`src/rtl/btn_ctrl_pkg.sv`:
```
// Shared constants for the push-button input conditioner.
// Button indices, button count and default timing parameters.

package btn_ctrl_pkg;

  localparam int NUM_BTN = 3;

  localparam int BTN_EN  = 0;
  localparam int BTN_DIR = 1;
  localparam int BTN_RST = 2;

  localparam int DEF_SAMPLE_DIV_W = 16;
  localparam int DEF_DB_DEPTH     = 4;
  localparam int DEF_LONG_TICKS   = 64;

  typedef enum logic [1:0] {
    BTN_IDX_EN  = 2'd0,
    BTN_IDX_DIR = 2'd1,
    BTN_IDX_RST = 2'd2
  } btn_idx_e;

  // Bits needed to hold a count from 0 to n inclusive.
  function automatic int cnt_w(input int n);
    int w;
    w = 1;
    while ((1 << w) <= n) begin
      w = w + 1;
    end
    return w;
  endfunction

endpackage

```
`src/rtl/btn_debounce_pulse.sv`:
```
// One button lane: 2-flop sync, tick-sampled debounce, armed edge accept, 1-clk pulse.
// Ports: clk, rst (sync, active-high), tick_i, btn_i -> stable_o, press_o, pulse_o.

module btn_debounce_pulse
  import btn_ctrl_pkg::*;
#(
  parameter int DB_DEPTH = DEF_DB_DEPTH
) (
  input  logic clk,
  input  logic rst,
  input  logic tick_i,
  input  logic btn_i,
  output logic stable_o,
  output logic press_o,
  output logic pulse_o
);

  logic                s1_q;
  logic                s2_q;
  logic [DB_DEPTH-1:0] db_q;
  logic [DB_DEPTH-1:0] db_d;
  logic                stable_q;
  logic                stable_d;
  logic                prev_q;
  logic                armed_q;
  logic                armed_d;
  logic                pulse_q;
  logic                all1;
  logic                all0;
  logic                press;

  always_comb begin
    db_d = db_q;
    if (tick_i) begin
      db_d = {db_q[DB_DEPTH-2:0], s2_q};
    end
  end

  assign all1 = &db_d;
  assign all0 = ~|db_d;

  always_comb begin
    stable_d = stable_q;
    if (tick_i && all1) begin
      stable_d = 1'b1;
    end else if (tick_i && all0) begin
      stable_d = 1'b0;
    end
  end

  // Accept only the first cycle of a debounced rise, and only once
  // the lane has actually seen a debounced release since reset.
  assign press = stable_q & ~prev_q & armed_q;

  // Arming needs an observed all-zero history, so a button held
  // through reset stays disarmed until it is really released.
  always_comb begin
    armed_d = armed_q;
    if (press) begin
      armed_d = 1'b0;
    end else if (tick_i && all0) begin
      armed_d = 1'b1;
    end
  end

  always_ff @(posedge clk) begin
    if (rst) begin
      s1_q     <= 1'b0;
      s2_q     <= 1'b0;
      db_q     <= '0;
      stable_q <= 1'b0;
      prev_q   <= 1'b0;
      armed_q  <= 1'b0;
      pulse_q  <= 1'b0;
    end else begin
      s1_q     <= btn_i;
      s2_q     <= s1_q;
      db_q     <= db_d;
      stable_q <= stable_d;
      prev_q   <= stable_q;
      armed_q  <= armed_d;
      pulse_q  <= press;
    end
  end

  assign stable_o = stable_q;
  assign press_o  = press;
  assign pulse_o  = pulse_q;

endmodule

```
`src/rtl/btn_ctrl_input.sv`:
```
// Push-button conditioner: prescaled sample tick, three debounce lanes, en/dir toggles.
// Ports: clk, rst (sync, active-high), btn_en_i, btn_dir_i, btn_rst_i ->
//   en, dir, en_pulse, dir_pulse, rst_req. Option macro BTN_LONGPRESS_EN adds long-press reset.

module btn_ctrl_input
  import btn_ctrl_pkg::*;
#(
  parameter int SAMPLE_DIV_W = DEF_SAMPLE_DIV_W,
  parameter int DB_DEPTH     = DEF_DB_DEPTH,
  parameter int LONG_TICKS   = DEF_LONG_TICKS
) (
  input  logic clk,
  input  logic rst,
  input  logic btn_en_i,
  input  logic btn_dir_i,
  input  logic btn_rst_i,
  output logic en,
  output logic dir,
  output logic en_pulse,
  output logic dir_pulse,
  output logic rst_req
);

  logic [SAMPLE_DIV_W-1:0] div_q;
  logic                    tick;
  logic [NUM_BTN-1:0]      btn_raw;
  logic [NUM_BTN-1:0]      stable;
  logic [NUM_BTN-1:0]      press;
  logic [NUM_BTN-1:0]      pulse;
  logic                    en_q;
  logic                    dir_q;
  logic                    long_req;
  logic                    unused_sig;

  always_ff @(posedge clk) begin
    if (rst) begin
      div_q <= '0;
    end else begin
      div_q <= div_q + SAMPLE_DIV_W'(1);
    end
  end

  assign tick = &div_q;

  always_comb begin
    btn_raw          = '0;
    btn_raw[BTN_EN]  = btn_en_i;
    btn_raw[BTN_DIR] = btn_dir_i;
    btn_raw[BTN_RST] = btn_rst_i;
  end

  for (genvar g = 0; g < NUM_BTN; g++) begin : g_lane
    btn_debounce_pulse #(
      .DB_DEPTH (DB_DEPTH)
    ) u_lane (
      .clk      (clk),
      .rst      (rst),
      .tick_i   (tick),
      .btn_i    (btn_raw[g]),
      .stable_o (stable[g]),
      .press_o  (press[g]),
      .pulse_o  (pulse[g])
    );
  end

  // Toggle on the accept cycle so the level flips on the
  // same edge that raises the matching pulse.
  always_ff @(posedge clk) begin
    if (rst) begin
      en_q  <= 1'b0;
      dir_q <= 1'b0;
    end else begin
      en_q  <= en_q ^ press[BTN_EN];
      dir_q <= dir_q ^ press[BTN_DIR];
    end
  end

`ifdef BTN_LONGPRESS_EN
  localparam int LW = cnt_w(LONG_TICKS);

  logic [LW-1:0] long_cnt_q;
  logic          long_q;

  // Counts ticks of continuous en hold; fires once when the
  // count lands on LONG_TICKS, then sits saturated until release.
  always_ff @(posedge clk) begin
    if (rst) begin
      long_cnt_q <= '0;
      long_q     <= 1'b0;
    end else begin
      long_q <= 1'b0;
      if (!stable[BTN_EN]) begin
        long_cnt_q <= '0;
      end else if (tick && (long_cnt_q != LW'(LONG_TICKS))) begin
        long_cnt_q <= long_cnt_q + LW'(1);
        long_q     <= (long_cnt_q == LW'(LONG_TICKS - 1));
      end
    end
  end

  assign long_req = long_q;
`else
  assign long_req = 1'b0;
`endif

  assign unused_sig = ^{stable, press[BTN_RST], (LONG_TICKS > 0)};

  assign en        = en_q;
  assign dir       = dir_q;
  assign en_pulse  = pulse[BTN_EN];
  assign dir_pulse = pulse[BTN_DIR];
  assign rst_req   = pulse[BTN_RST] | long_req;

endmodule

```
`config.mk`:
```
export PLATFORM = asap7
export DESIGN_NAME = btn_ctrl_input
export DESIGN_NICKNAME = d
export VERILOG_FILES = /design/src/rtl/btn_ctrl_pkg.sv /design/src/rtl/btn_debounce_pulse.sv /design/src/rtl/btn_ctrl_input.sv
export SDC_FILE = /design/constraint.sdc
export NUM_CORES = 1
export LEC_CHECK = 0
export ABC_AREA = 1
export BUFFER_PORTS_ARGS = -buffer_cell BUFx4_ASAP7_75t_R
export CAP_MARGIN = 10
export CORE_MARGIN = 1.5
export CORE_UTILIZATION = 30
export CORNER = BC
export CTS_CLUSTER_SIZE = 8
export DETAILED_ROUTE_END_ITERATION = 8
export HOLD_SLACK_MARGIN = 3.0
export PLACE_DENSITY = 0.55
export SETUP_SLACK_MARGIN = 2.0
export SYNTH_ARGS = -nofsm -noshare
export SYNTH_HDL_FRONTEND = slang
export SYNTH_SLANG_ARGS = --single-unit
```
`constraint.sdc`:
```
# times in ps, capacitances in fF
create_clock -name clk -period 170 [get_ports clk]
set_input_delay 17 -clock clk [delete_from_list [all_inputs] [get_ports clk]]
set_output_delay 17 -clock clk [all_outputs]
set_load 5 [all_outputs]
```
# Word level (Yosys, flattened, before mapping)
# Cells that the tools add are included.
word_totals:
  ff_bits: 48
  input_bits: 5
  output_inout_bits: 5
  word_cells: 67
classes:
  addsub: 1
  mux: 9
  bitwise: 11
  reduce_logical: 22
op_table:
  columns: ["cell", "n"]
  rows:
  - ["$add A16 B1 Y16 const B", 1]
  - ["$reduce_and A16 Y1", 1]
  - ["$mux W4", 3]
  - ["$reduce_and A4 Y1", 3]
  - ["$reduce_or A4 Y1", 3]
  - ["$and A1 B1 Y1", 6]
  - ["$logic_and A1 B1 Y1", 6]
  - ["$mux W1", 6]
  - ["$reduce_bool A2 Y1", 3]
  - ["$reduce_or A2 Y1", 3]
  - ["$logic_not A1 Y1", 3]
  - ["$not A1 Y1", 3]
  - ["$xor A1 B1 Y1", 2]

# Depth between registers and ports, before layout
# Gate-level depths: netlist of the first run.
depth:
  word_depth: 7
  mapped_depth: 8
  mapped_depth_nobuf: 8

# Hierarchy
# From an unflattened synthesis of the first run, not the netlist that was laid out.
hier_totals:
  hier_cells: 252
  hier_area_um2: 32.163
modules_own_cells:
  columns: ["mod", "instances", "cells_each", "area_each_um2", "seq_area_each_um2"]
  rows:
  - ["btn_debounce_pulse", 3, 46, 6.182, 2.624]
  - ["btn_ctrl_input", 1, 114, 13.618, 5.249]

# Worst setup path before layout of the first run
# No wires, ideal clock.
synth_timing:
  kind: "register to register"
  startpoint: "register div_q[14]"
  endpoint: "register g_lane[0].u_lane.db_q[2]"
  setup_ps: 15.0
  arrival_ps: 169.7
  required_time_ps: 155.0
  setup_slack_ps: -14.7
  stages_incl_launch_ff: 8
  path_buffers: 1
  synth_period_minus_slack_ps: 184.7
  cell_sequence: "DFFHQNx1 -> NOR2x1 -> NAND2x2 -> NOR2x2 -> NAND2x2 -> BUFx12f -> AO21x1 -> AND2x2"
synth_via:
  elab_chain_len: 2
synth_rtl:
  columns: ["element", "line", "text"]
  rows:
  - ["start: declaration", "btn_ctrl_input.sv:24", "logic [SAMPLE_DIV_W-1:0] div_q;"]
  - ["start signal: assignment", "btn_ctrl_input.sv:39", "div_q <= div_q + SAMPLE_DIV_W'(1);"]
  - ["$reduce_and A16 Y1", "btn_ctrl_input.sv:43", "assign tick = &div_q;"]
  - ["$mux W4", "btn_debounce_pulse.sv:34", "if (tick_i) begin"]
  - ["end signal: assignment", "btn_debounce_pulse.sv:70", "db_q <= '0;"]
  - ["end signal: assignment", "btn_debounce_pulse.sv:78", "db_q <= db_d;"]
  - ["end: declaration", "btn_debounce_pulse.sv:20", "logic [DB_DEPTH-1:0] db_q;"]
# No other way between the ends.
# A chain may end at the register's enable or synchronous reset.

# Worst setup path in the final report of the first run
layout_timing:
  startpoint: "register div_q[11]"
  endpoint: "register g_lane[2].u_lane.armed_q"
layout_via:
  elab_chain_len: 5
layout_rtl:
  columns: ["element", "line", "text"]
  rows:
  - ["$reduce_and A16 Y1 *", "btn_ctrl_input.sv:43", null]
  - ["$mux W4", "btn_debounce_pulse.sv:34", null]
  - ["$reduce_or A4 Y1", "btn_debounce_pulse.sv:40", "assign all0 = ~|db_d;"]
  - ["$logic_not A1 Y1", "btn_debounce_pulse.sv:40", null]
  - ["$logic_and A1 B1 Y1 *", "btn_debounce_pulse.sv:61", "end else if (tick_i && all0) begin"]
  - ["end signal: assignment", "btn_debounce_pulse.sv:81", "armed_q <= armed_d;"]
  - ["end: declaration", "btn_debounce_pulse.sv:25", "logic armed_q;"]
# Mark *: on every way between the ends. The rest lies on a longest branch, timed or not.

==> results of run 1 <==
==> placed cells by master (no fill, tap or decap), types with 2 or more instances in the layout <==
master | netlist | final
DFFHQNx1 | 45 | 44
NAND2x1 | 25 | 23
AND2x2 | 11 | 10
INVx2 | 3 | 5
INVx1 | 33 | 31
NAND3x1 | 8 | 7
BUFx3 | 0 | 37
BUFx2 | 4 | 14
NAND2x2 | 5 | 7
BUFx4 | 0 | 9
AO21x1 | 6 | 6
AND3x1 | 19 | 19
NOR2x2 | 5 | 8
BUFx6f | 1 | 6
OA21x2 | 2 | 2
NOR2x1 | 27 | 24
OAI21x1 | 11 | 11
AOI21x1 | 8 | 8
==> kinds of logic (layout without fill, tap and decap cells) <==
logic type	count (synthesis)	count (layout)
buf+inv	42	105
simple gates	103	103
flops	45	45
xor+xnor	1	1
compound gates	28	28
==> what timing repair did <==
item,4_1_cts,5_1_grt
hold endpoints to repair,9,0
hold buffers,9,0
endpoints found under the setup margin,10,17
setup buffers,8,6
pin swaps,9,9
resized for setup,5,5
==> report_power, final <==
group / internal (mW) / total, mW / switching (mW)
clock network: 0.128 / 0.271 / 0.144
logic: 0.0153 / 0.0307 / 0.0154
registers: 0.401 / 0.403 / 0.00276
==> state kept, by name (all words and copies together) (netlist names), 3 cells and up <==
signal / cells
div_q: 16
g_lane.u_lane.armed_q: 3
g_lane.u_lane.db_q: 9
g_lane.u_lane.prev_q: 3
g_lane.u_lane.pulse_o: 3
g_lane.u_lane.s1_q: 3
g_lane.u_lane.s2_q: 3
g_lane.u_lane.stable_o: 3
==> routing by layer <==
layer  GRT usage, %  routed length, µm
M3             6.59                194
M4             1.23                 14
M5            0.845                  7
M7                0                  0
M6                0                  0
M2             7.00                181
==> final cells by class <==
class                           count  area, µm²
Inverter                           36       1.65
Timing Repair Buffer               61       5.69
Sequential cell                    45       13.1
Fill cell                         480       54.8
Clock inverter                      2      0.175
Clock buffer                        6      0.802
Tap cell                           70       2.04
Multi-Input combinational cell    132       14.0
==> how the worst max path moves through the flow <==
stage,start,to,slack (ps)
2_1_floorplan,div_q[8],g_lane[0].u_lane.db_q[2],-13
3_5_place_dp,div_q[0],g_lane[2].u_lane.stable_o,-1
3_3_place_gp,div_q[0],g_lane[2].u_lane.stable_o,1
4_1_cts,div_q[5],g_lane[2].u_lane.armed_q,-3
6_report,div_q[11],g_lane[2].u_lane.armed_q,0.3
5_1_grt,div_q[11],g_lane[0].u_lane.db_q[1],-6
==> per-stage QoR <==
step | cell area (µm²) | TNS (ps) | hold slack, ps | power [mW] | util, %
after floorplan | 29.1 | -92.7 | 19.2 | 0.438 | -
after global placement | 34.1 | 0 | 33.2 | 0.444 | 36.9
after detailed placement | 34.1 | -2.65 | 33.5 | 0.444 | 36.9
after CTS | 36.6 | -5.58 | 11.2 | 0.711 | 39.7
after global routing | 37.5 | -34.7 | 9.79 | 0.723 | 40.6
final | 37.5 | 0 | 11.2 | 0.706 | 40.6
==> worst max-delay path, delay by kind of cell, from the launching register on <==
family / cells / cell delay (ps)
AOI/OAI and AO/OA: 1 / 9
buffers and inverters: 1 / 17
and+or+nand+nor: 7 / 80
DFF: 1 / 50
==> results.tsv, run 1 <==
stage	metric	value	unit
clock_network	root buf cell	BUFx2	
yosys	Syn Area/Cell	0.132	µm²
timing	Worst Setup Slack, final	0.349	ps
power	Power Density	18800	nW/µm²
worst_setup_path	CP Capture Type	register	
clock_network	CTS Buf Count	5	
timing	Final Hold Viols	0	
timing	normalized max-slew margin	76.8	%
place	post-DP HPWL	304	µm
routing	Initial DRC Count	26	
yosys	fraction of synthesis flops using an asynchronous set or reset pin	0	%
global_route	GR Overflow Total	0	
worst_setup_path	Worst R2R Path Depth	9	
floorplan	Die W	12.8	µm
worst_setup_path	FF-to-FF Start	div_q[11]	
yosys	Mapped Nets	224	
worst_setup_path	Reg-to-Reg End	g_lane[2].u_lane.armed_q	
yosys	post-synthesis cell type count	22	
yosys	xor/xnor cell area share of the yosys netlist	0.553	%
power	VDD IR max	0.00621	V
timing	Max Fclk	5890	MHz
place	placed insts	321	
yosys	cell count after synthesis	219	
worst_setup_path	CP cell instances	NOR2x2, NAND2x2, NOR2x2, NAND2x2, BUFx6f, NAND2x1, NAND2x1, NAND2x1, AOI21x1	
finish	NumNets Final	286	
finish	share of cells above drive strength 1	37.2	%
yosys	Synth top cells by count	45 x DFFHQNx1, 33 x INVx1, 27 x NOR2x1, 25 x NAND2x1, 19 x AND3x1	
routing	wire length per cell	1.13	µm
clock_network	CTS H-tree depth	2	
yosys	#FFs+latches synth	45	
yosys	Synth area leaders	DFFHQNx1 45%, NOR2x1 8.1%, NAND2x1 7.5%, AND3x1 5.7%, INVx1 5.0%	
timing	Worst Max-Slew Pin Slew	74.1	ps
finish	Layout area overhead	29.4	%
global_route	Tot GR Track Use	3.23	%
clock_network	CTS sink count	45	
worst_setup_path	CP startpoint kind	register	
floorplan	Rows	35	
place	Post-Place Setup Slack	-1.48	ps
floorplan	area of the core	92.4	µm²
worst_setup_path	Worst EP arrival	202	ps
min_path	Worst Hold Class	input port to register	
clock_network	Worst-Skew Late Latency	43	ps
global_route	first-pass GRT wire length	707	µm
finish	Post-Layout Cell Count	352	
routing	total wire length	398	µm
place	Port Buffer Count	9	
timing	Tmin final	170	ps
yosys	most common cell in the netlist	DFFHQNx1	
floorplan	initial core utilization	31.4	%
finish	Ant. Diodes	0	
routing	drt pass-1 iters	2	
worst_setup_path	Worst path max stage delay	50	ps
worst_setup_path	worst path required time	202	ps
worst_setup_path	worst-path fanout max	7	
yosys	largest family of logic cells by synthesized area	simple AND/OR/NAND/NOR gates	
flow_run	Max-Cap Viols	0	
clock_network	TritonCTS clock tree	built	
worst_setup_path	slowest cell on the critical path	DFFHQNx1	
yosys	cell area after synthesis	29.0	µm²
yosys	Synth Warn #	1	
yosys	Seq/Total Area, Yosys	45.2	%
floorplan	Die Y	12.8	µm
worst_setup_path	critical setup path kind	register to register	
routing	# DRC	0	
timing	Clock Skews	5.19	ps
min_path	Hold EP	g_lane[1].u_lane.s1_q	
timing	RSZ-0062 raised after global routing	yes	
routing	vias per cell	4.91	
yosys	Synth top area share	45.2	%
place	gpl congestion	0.492	
clock_network	clk slew on worst S/H paths	35	ps
clock_network	Max clock buf depth	2	
min_path	Hold Crit Depth	4	
timing	final critical-path share of the clock period	99.8	%
routing	via count	1727	
routing	final antenna-violating net count	0	
min_path	HP Start	btn_dir_i	
power	P_leak	26.0	nW
yosys	ys flop type	DFFHQNx1	
run_status	status	completed	
timing	Slew Limit Fails	0	
yosys	Simple-Gate Fraction of Synth Area	35.4	%
worst_setup_path	reg2reg setup slack	0.3	ps
yosys	largest area contributor in the netlist	DFFHQNx1	
worst_setup_path	Top cell by count, worst path	NAND2x1	
yosys	Adder-Cell Fraction of Synth Area	0	%
floorplan	num ports	10	
global_route	vias in the first global route	1733	
yosys	post-synthesis compound-gate area fraction	10.8	%
floorplan	Die ar.	165	µm²
timing	Final Setup Violations	0	
global_route	largest net degree at the start of global routing	25	
Power figures use the tool's default switching activity.
==> inputs of run 2 (changes only) <==
--- a/config.mk
+++ b/config.mk
@@ -14,6 +14,7 @@
 export CTS_CLUSTER_SIZE = 8
 export DETAILED_ROUTE_END_ITERATION = 8
 export HOLD_SLACK_MARGIN = 3.0
+export MAX_ROUTING_LAYER = M5
 export PLACE_DENSITY = 0.55
 export SETUP_SLACK_MARGIN = 2.0
 export SYNTH_ARGS = -nofsm -noshare
==> results.tsv, run 2 (same netlist as run 1, synthesis figures left out) <==
stage	metric	value	unit	change
run_status	status	completed		
power	VDD IR max	0.00661	V	+6.5%
finish	Final Util	40.8	%	+0.16 points
floorplan	num ports	10		unchanged
timing	Clock Skews	4.42	ps	-0.768 ps
clock_network	Worst-Skew Late Latency	42	ps	about the same
place	Port Buffer Count	9		unchanged
finish	largest registers	div_q: 16 flops, g_lane.u_lane.db_q: 9 flops		
worst_setup_path	worst-path fanout max	8		+1
timing	RSZ-0062 raised after global routing	yes		
finish	most common cell after layout, fill and taps aside	DFFHQNx1		
floorplan	Die W	12.8	µm	unchanged
floorplan	Die ar.	165	µm²	unchanged
floorplan	Die Y	12.8	µm	unchanged
routing	vias per cell	4.97		+1.4%
timing	Worst Setup Slack, final	1.55	ps	+1.20 ps
global_route	first-pass GRT wire length	702	µm	-0.71%
routing	total wire length	401	µm	+0.75%
worst_setup_path	Worst EP arrival	201	ps	about the same
floorplan	initial core utilization	31.4	%	unchanged
place	DP Area	34.3	µm²	+0.68%
routing	Initial DRC Count	24		-7.7%
routing	drt pass-1 iters	2		unchanged
floorplan	Rows	35		unchanged
finish	Top reg by flops	div_q		
clock_network	Max clock buf depth	2		unchanged
routing	M2 wire length	181	µm	unchanged
timing	hold_ws	3.41	ps	-7.76 ps
timing	final critical-path share of the clock period	99.1	%	-0.71 points
worst_setup_path	CP cell instances	NOR2x1, NAND2x2, NOR2x2, NAND2x2, BUFx6f, NAND2x1, NAND2x1, NAND2x1, AOI21x1		
worst_setup_path	CP startpoint kind	register		
routing	uppermost routed layer	M5		
power	Power Density	20700	nW/µm²	+9.9%
finish	most frequent cells in the layout	44 x DFFHQNx1, 35 x BUFx3, 32 x INVx1		
routing	M4 WL	12	µm	-14%
worst_setup_path	Worst path max stage delay	45	ps	-5 ps
timing	Worst Max-Slew Pin Slew	46.5	ps	-27.6 ps
clock_network	CTS H-tree depth	2		unchanged
worst_setup_path	CP Capture Type	register		
finish	max reg flops	16		unchanged
clock_network	root buf cell	BUFx2		
global_route	vias in the first global route	1713		-1.2%
global_route	Tot GR Track Use	4.16	%	+0.93 points
power	P_leak	26.0	nW	+0.13%
clock_network	CTS Buf Count	5		unchanged
worst_setup_path	delay-heaviest family, CP	simple AND/OR/NAND/NOR gates		
place	Post-Place Setup Slack	-2.15	ps	-0.665 ps
worst_setup_path	slowest cell on the critical path	DFFHQNx1		
routing	M3 routed wirelength	201	µm	+3.6%
timing	final total negative setup slack	0	ps	unchanged
timing	normalized max-slew margin	85.5	%	+8.6 points
global_route	largest net degree at the start of global routing	15		-40%
routing	final antenna-violating net count	0		unchanged
worst_setup_path	worst path required time	203	ps	about the same
global_route	GR Overflow Total	0		unchanged
min_path	Worst Hold Class	input port to register		
worst_setup_path	Critical path buffers and inverters	1		unchanged
timing	Max Fclk	5940	MHz	+0.71%
finish	NumNets Final	283		-1.0%
routing	# DRC	0		unchanged
flow_run	Max-Cap Viols	0		unchanged
worst_setup_path	Top cell by count, worst path	NAND2x1		
place	gpl congestion	0.518		+5.2%
timing	Slew Limit Fails	0		unchanged
floorplan	area of the core	92.4	µm²	unchanged
routing	via count	1736		+0.52%
clock_network	TritonCTS clock tree	built		
place	post-DP HPWL	304	µm	about the same
timing	Final Setup Violations	0		unchanged
finish	Layout area overhead	29.9	%	
clock_network	CTS sink count	45		unchanged
timing	Final Hold Viols	0		unchanged
finish	share of cells above drive strength 1	36.2	%	-1.0 points
clock_network	clk slew on worst S/H paths	33	ps	-2 ps
finish	Ant. Diodes	0		unchanged
timing	Tmin final	168	ps	-1.20 ps
finish	design area	37.7	µm²	+0.39%
worst_setup_path	critical setup path kind	register to register		
routing	wire length per cell	1.15	µm	+1.6%
finish	Fillers	438		-8.8%
[run 2: where the power goes]
group | internal (mW) | switching, mW
Clock | 0.204 | 0.139
Combinational | 0.0164 | 0.0155
Sequential | 0.401 | 0.00280
[run 2: per-stage QoR]
step | power [mW] | instances
finish | 0.778 | 349
global route | 0.795 | 349
CTS | 0.782 | 344
detailed placement | 0.447 | 323
global placement | 0.447 | 323
floorplan | 0.438 | 219
[run 2: area by class of cell]
cell class              count  area, µm²  area share, %
flip-flops and latches     45       13.1           34.9
well taps                  70       2.04           5.42
repair buffers             58       5.51           14.6
multi-input cells         132       14.0           37.3
clock buffers               8       1.31           3.48
inverters                  36       1.63           4.33
[run 2: routing by layer]
| layer | vias to the layer above | global-route usage (%) |
|---|---|---|
| M7 | - | - |
| M2 | 905 | 7.02 |
| M6 | 0 | - |
| M4 | 11 | 1.16 |
| M1 | 792 | - |
| M3 | 28 | 6.47 |
| M5 | 0 | 0.870 |
[run 2: repair_timing]
item                       CTS  global route
setup buffers                6             5
pin swaps                   10            11
setup endpoints to repair    4            19
hold buffers                 7             0
hold endpoints to repair     9             0
resized for setup            3             6
[run 2: worst paths after layout]
check / from / to / slack [ps] / depth (start not counted)
worst min-delay path: rst / g_lane[0].u_lane.db_q[1] / 3 / 3
worst min register to register: g_lane[2].u_lane.s1_q / g_lane[2].u_lane.s2_q / 34 / 1
worst max-delay path: div_q[0] / g_lane[2].u_lane.armed_q / 2 / 9
worst max register to register: div_q[0] / g_lane[2].u_lane.armed_q / 2 / 9
[run 2: worst register-to-register path, delay by kind of cell (launching register included)]
kind	cells	stage delay [ps]
AND/OR/NAND/NOR	7	88
AO/OA/AOI/OAI	1	9
buffers and inverters	1	18
flip-flops	1	45
==> inputs of run 3 (changes only) <==
--- a/config.mk
+++ b/config.mk
@@ -5,7 +5,7 @@
 export SDC_FILE = /design/constraint.sdc
 export NUM_CORES = 1
 export LEC_CHECK = 0
-export ABC_AREA = 1
+export ABC_AREA = 0
 export BUFFER_PORTS_ARGS = -buffer_cell BUFx4_ASAP7_75t_R
 export CAP_MARGIN = 10
 export CORE_MARGIN = 1.5
==> results.tsv, run 3 <==
stage	metric	value	unit	change
timing	hold_ws	13.1	ps	+9.64 ps
finish	share of cells above drive strength 1	45.9	%	+9.7 points
finish	most common cell after layout, fill and taps aside	DFFHQNx1		
yosys	most common cell in the netlist	DFFHQNx1		
yosys	Synth top area share	52.3	%	+7.1 points
clock_network	CTS H-tree depth	2		unchanged
routing	Initial DRC Count	21		-13%
worst_setup_path	slowest cell on the critical path	DFFHQNx1		
yosys	cell count after synthesis	171		-22%
finish	NumNets Final	226		-20%
run_status	status	finished, violations left		
finish	Ant. Diodes	0		unchanged
worst_setup_path	CP Capture Type	register		
power	Power Density	21900	nW/µm²	+6.2%
yosys	Seq/Total Area, Yosys	52.3	%	+7.1 points
yosys	Mapped Nets	176		-21%
clock_network	TritonCTS clock tree	built		
worst_setup_path	Worst R2R Path Depth	5		-4
finish	area of the multi-input gates	10.6	µm²	-24%
yosys	post-synthesis cell type count	25		+14%
routing	vias per cell	5.40		+8.6%
timing	normalized max-slew margin	85.7	%	+0.20 points
floorplan	Die Y	12.1	µm	-5.4%
timing	Final Setup Violations	21		+21
timing	Slew Limit Fails	0		unchanged
worst_setup_path	critical setup path kind	register to register		
routing	drt pass-1 iters	2		unchanged
clock_network	CTS sink count	45		unchanged
finish	Post-Layout Cell Count	288		-17%
clock_network	root buf cell	BUFx2		
worst_setup_path	Reg-to-Reg End	g_lane[2].u_lane.db_q[0]		
worst_setup_path	Worst path max stage delay	44	ps	about the same
floorplan	area of the core	81.3	µm²	-12%
yosys	largest area contributor in the netlist	DFFHQNx1		
finish	most frequent cells in the layout	45 x DFFHQNx1, 29 x BUFx3, 23 x INVx1		
timing	Final Hold Viols	0		unchanged
worst_setup_path	CP cell instances	OR4x2, OR3x2, OR3x2, NAND2x1, OA211x2		
worst_setup_path	reg2reg setup slack	-20	ps	-22 ps
yosys	cell area after synthesis	25.1	µm²	-14%
place	gpl congestion	0.523		+1.1%
routing	total wire length	379	µm	-5.5%
worst_setup_path	worst-path fanout max	6		-2
routing	# DRC	0		unchanged
power	VDD IR max	0.00639	V	-3.4%
run_status	failing checks	setup timing		
clock_network	Worst-Skew Late Latency	41	ps	about the same
yosys	Synth area leaders	DFFHQNx1 52%, OA211x2 6.0%, NAND2x1 5.2%, AND3x1 4.5%, INVx1 4.0%		
worst_setup_path	worst path required time	202	ps	about the same
min_path	Hold EP	g_lane[0].u_lane.s1_q		
finish	Layout area overhead	28.5	%	
floorplan	initial core utilization	30.8	%	-0.56 points
routing	M4 WL	16	µm	+33%
timing	Worst Setup Slack, final	-20.0	ps	-21.6 ps
timing	Worst Max-Slew Pin Slew	45.9	ps	-0.631 ps
global_route	GR Overflow Total	0		unchanged
place	placed insts	263		-19%
floorplan	Rows	33		-5.7%
place	Post-Place Setup Slack	-28.5	ps	-26.3 ps
yosys	Synth top cells by count	45 x DFFHQNx1, 23 x INVx1, 15 x NAND2x1, 13 x AND3x1, 13 x OA211x2		
global_route	Tot GR Track Use	4.33	%	+0.17 points
yosys	ys flop type	DFFHQNx1		
global_route	first-pass GRT wire length	657	µm	-6.4%
worst_setup_path	Critical path buffers and inverters	0		-1
routing	via count	1556		-10%
floorplan	Die ar.	147	µm²	-10%
place	post-DP HPWL	244	µm	-20%
finish	Top reg by flops	div_q		
timing	Clock Skews	4.38	ps	-0.0470 ps
global_route	largest net degree at the start of global routing	34		+19
flow_run	Max-Cap Viols	0		unchanged
yosys	Syn Area/Cell	0.147	µm²	+11%
power	P_leak	22.5	nW	-13%
worst_setup_path	Top cell by count, worst path	OR3x2		
floorplan	num ports	10		unchanged
min_path	Hold Crit Depth	4		+1
yosys	Synth Warn #	1		unchanged
routing	final antenna-violating net count	0		unchanged
finish	largest registers	div_q: 16 flops, g_lane.u_lane.db_q: 9 flops		
worst_setup_path	delay-heaviest family, CP	simple AND/OR/NAND/NOR gates		
min_path	HP Start	btn_en_i		
clock_network	CTS Buf Count	5		unchanged
timing	Max Fclk	5260	MHz	-11%
timing	final critical-path share of the clock period	112	%	+13 points
clock_network	Max clock buf depth	2		unchanged
routing	wire length per cell	1.32	µm	+15%
yosys	#FFs+latches synth	45		unchanged
finish	Final Util	39.6	%	-1.1 points
floorplan	Die W	12.1	µm	-5.4%
routing	M2 wire length	188	µm	+3.9%
worst_setup_path	Worst EP arrival	222	ps	+21 ps
worst_setup_path	CP startpoint kind	register		
finish	Reg area	13.1	µm²	-0.11%
finish	max reg flops	16		unchanged
place	Port Buffer Count	9		unchanged
worst_setup_path	FF-to-FF Start	div_q[6]		
routing	M3 routed wirelength	169	µm	-16%
clock_network	clk slew on worst S/H paths	32	ps	about the same
global_route	vias in the first global route	1513		-12%
yosys	fraction of synthesis flops using an asynchronous set or reset pin	0	%	unchanged
finish	Fillers	383		-13%
min_path	Worst Hold Class	input port to register		
timing	Tmin final	190	ps	+21.6 ps
timing	RSZ-0062 raised after global routing	yes		
## run 3: worst reg2reg max path: cells and delay by family, from the launching register on
kind	cells	stage delay, ps
DFF	1	44
and+or+nand+nor	4	117
AOI/OAI and AO/OA	1	20
## run 3: how the worst max path moves through the flow
stage / from / end / slack (ps) / depth (start not counted)
after global routing: div_q[6] / div_q[14] / -25 / 5
after floorplan: div_q[0] / g_lane[2].u_lane.armed_q / -49 / 8
final: div_q[6] / g_lane[2].u_lane.db_q[0] / -20 / 5
after global placement: div_q[7] / g_lane[2].u_lane.db_q[0] / -28 / 5
after CTS: div_q[3] / div_q[14] / -19 / 5
after detailed placement: div_q[7] / g_lane[2].u_lane.db_q[0] / -28 / 5
## run 3: layout make-up
cell class              count  area share, %
inverters                  23           3.12
flip-flops and latches     45           40.7
well taps                  66           5.97
repair buffers             50           14.1
clock buffers               7           2.85
clock inverters             1          0.226
multi-input cells          96           33.0
## run 3: kinds of logic after synthesis
kind of cell	after synthesis	synth area share [%]
xor+xnor	6	3.84
simple gates	67	26.2
compound gates	22	10.3
flops	45	52.3
buf+inv	31	7.27
## run 3: stage by stage
step                      total power [mW]  TNS [ps]  cell area (µm²)
after detailed placement             0.443      -439             29.3
after global routing                 0.722      -425             32.2
after global placement               0.443      -420             29.3
final                                0.707      -323             32.2
after CTS                            0.709      -318             32.0
after floorplan                      0.435      -702             25.1
## run 3: per-layer routing
metal | global-route usage (%) | vias up | part of all wire (%)
M7 | - | - | 0
M6 | - | 0 | 0
M5 | 0.881 | 0 | 1.3
M4 | 1.36 | 7 | 4.2
M3 | 5.95 | 33 | 45
M2 | 8.10 | 848 | 50
M1 | - | 668 | -
## run 3: power breakdown
part           internal, mW  leakage, nW  switching [mW]
registers             0.401         7.39         0.00295
clock network         0.136        0.810           0.138
logic                0.0167         14.3          0.0123
total                 0.554         22.5           0.153
## run 3: timing repair
item	4_1_cts	5_1_grt
setup endpoints to repair	21	24
hold endpoints to repair	8	0
pin swaps	14	4
resized for setup	6	1
cloned	1	0
setup buffers	5	2
hold buffers	9	0
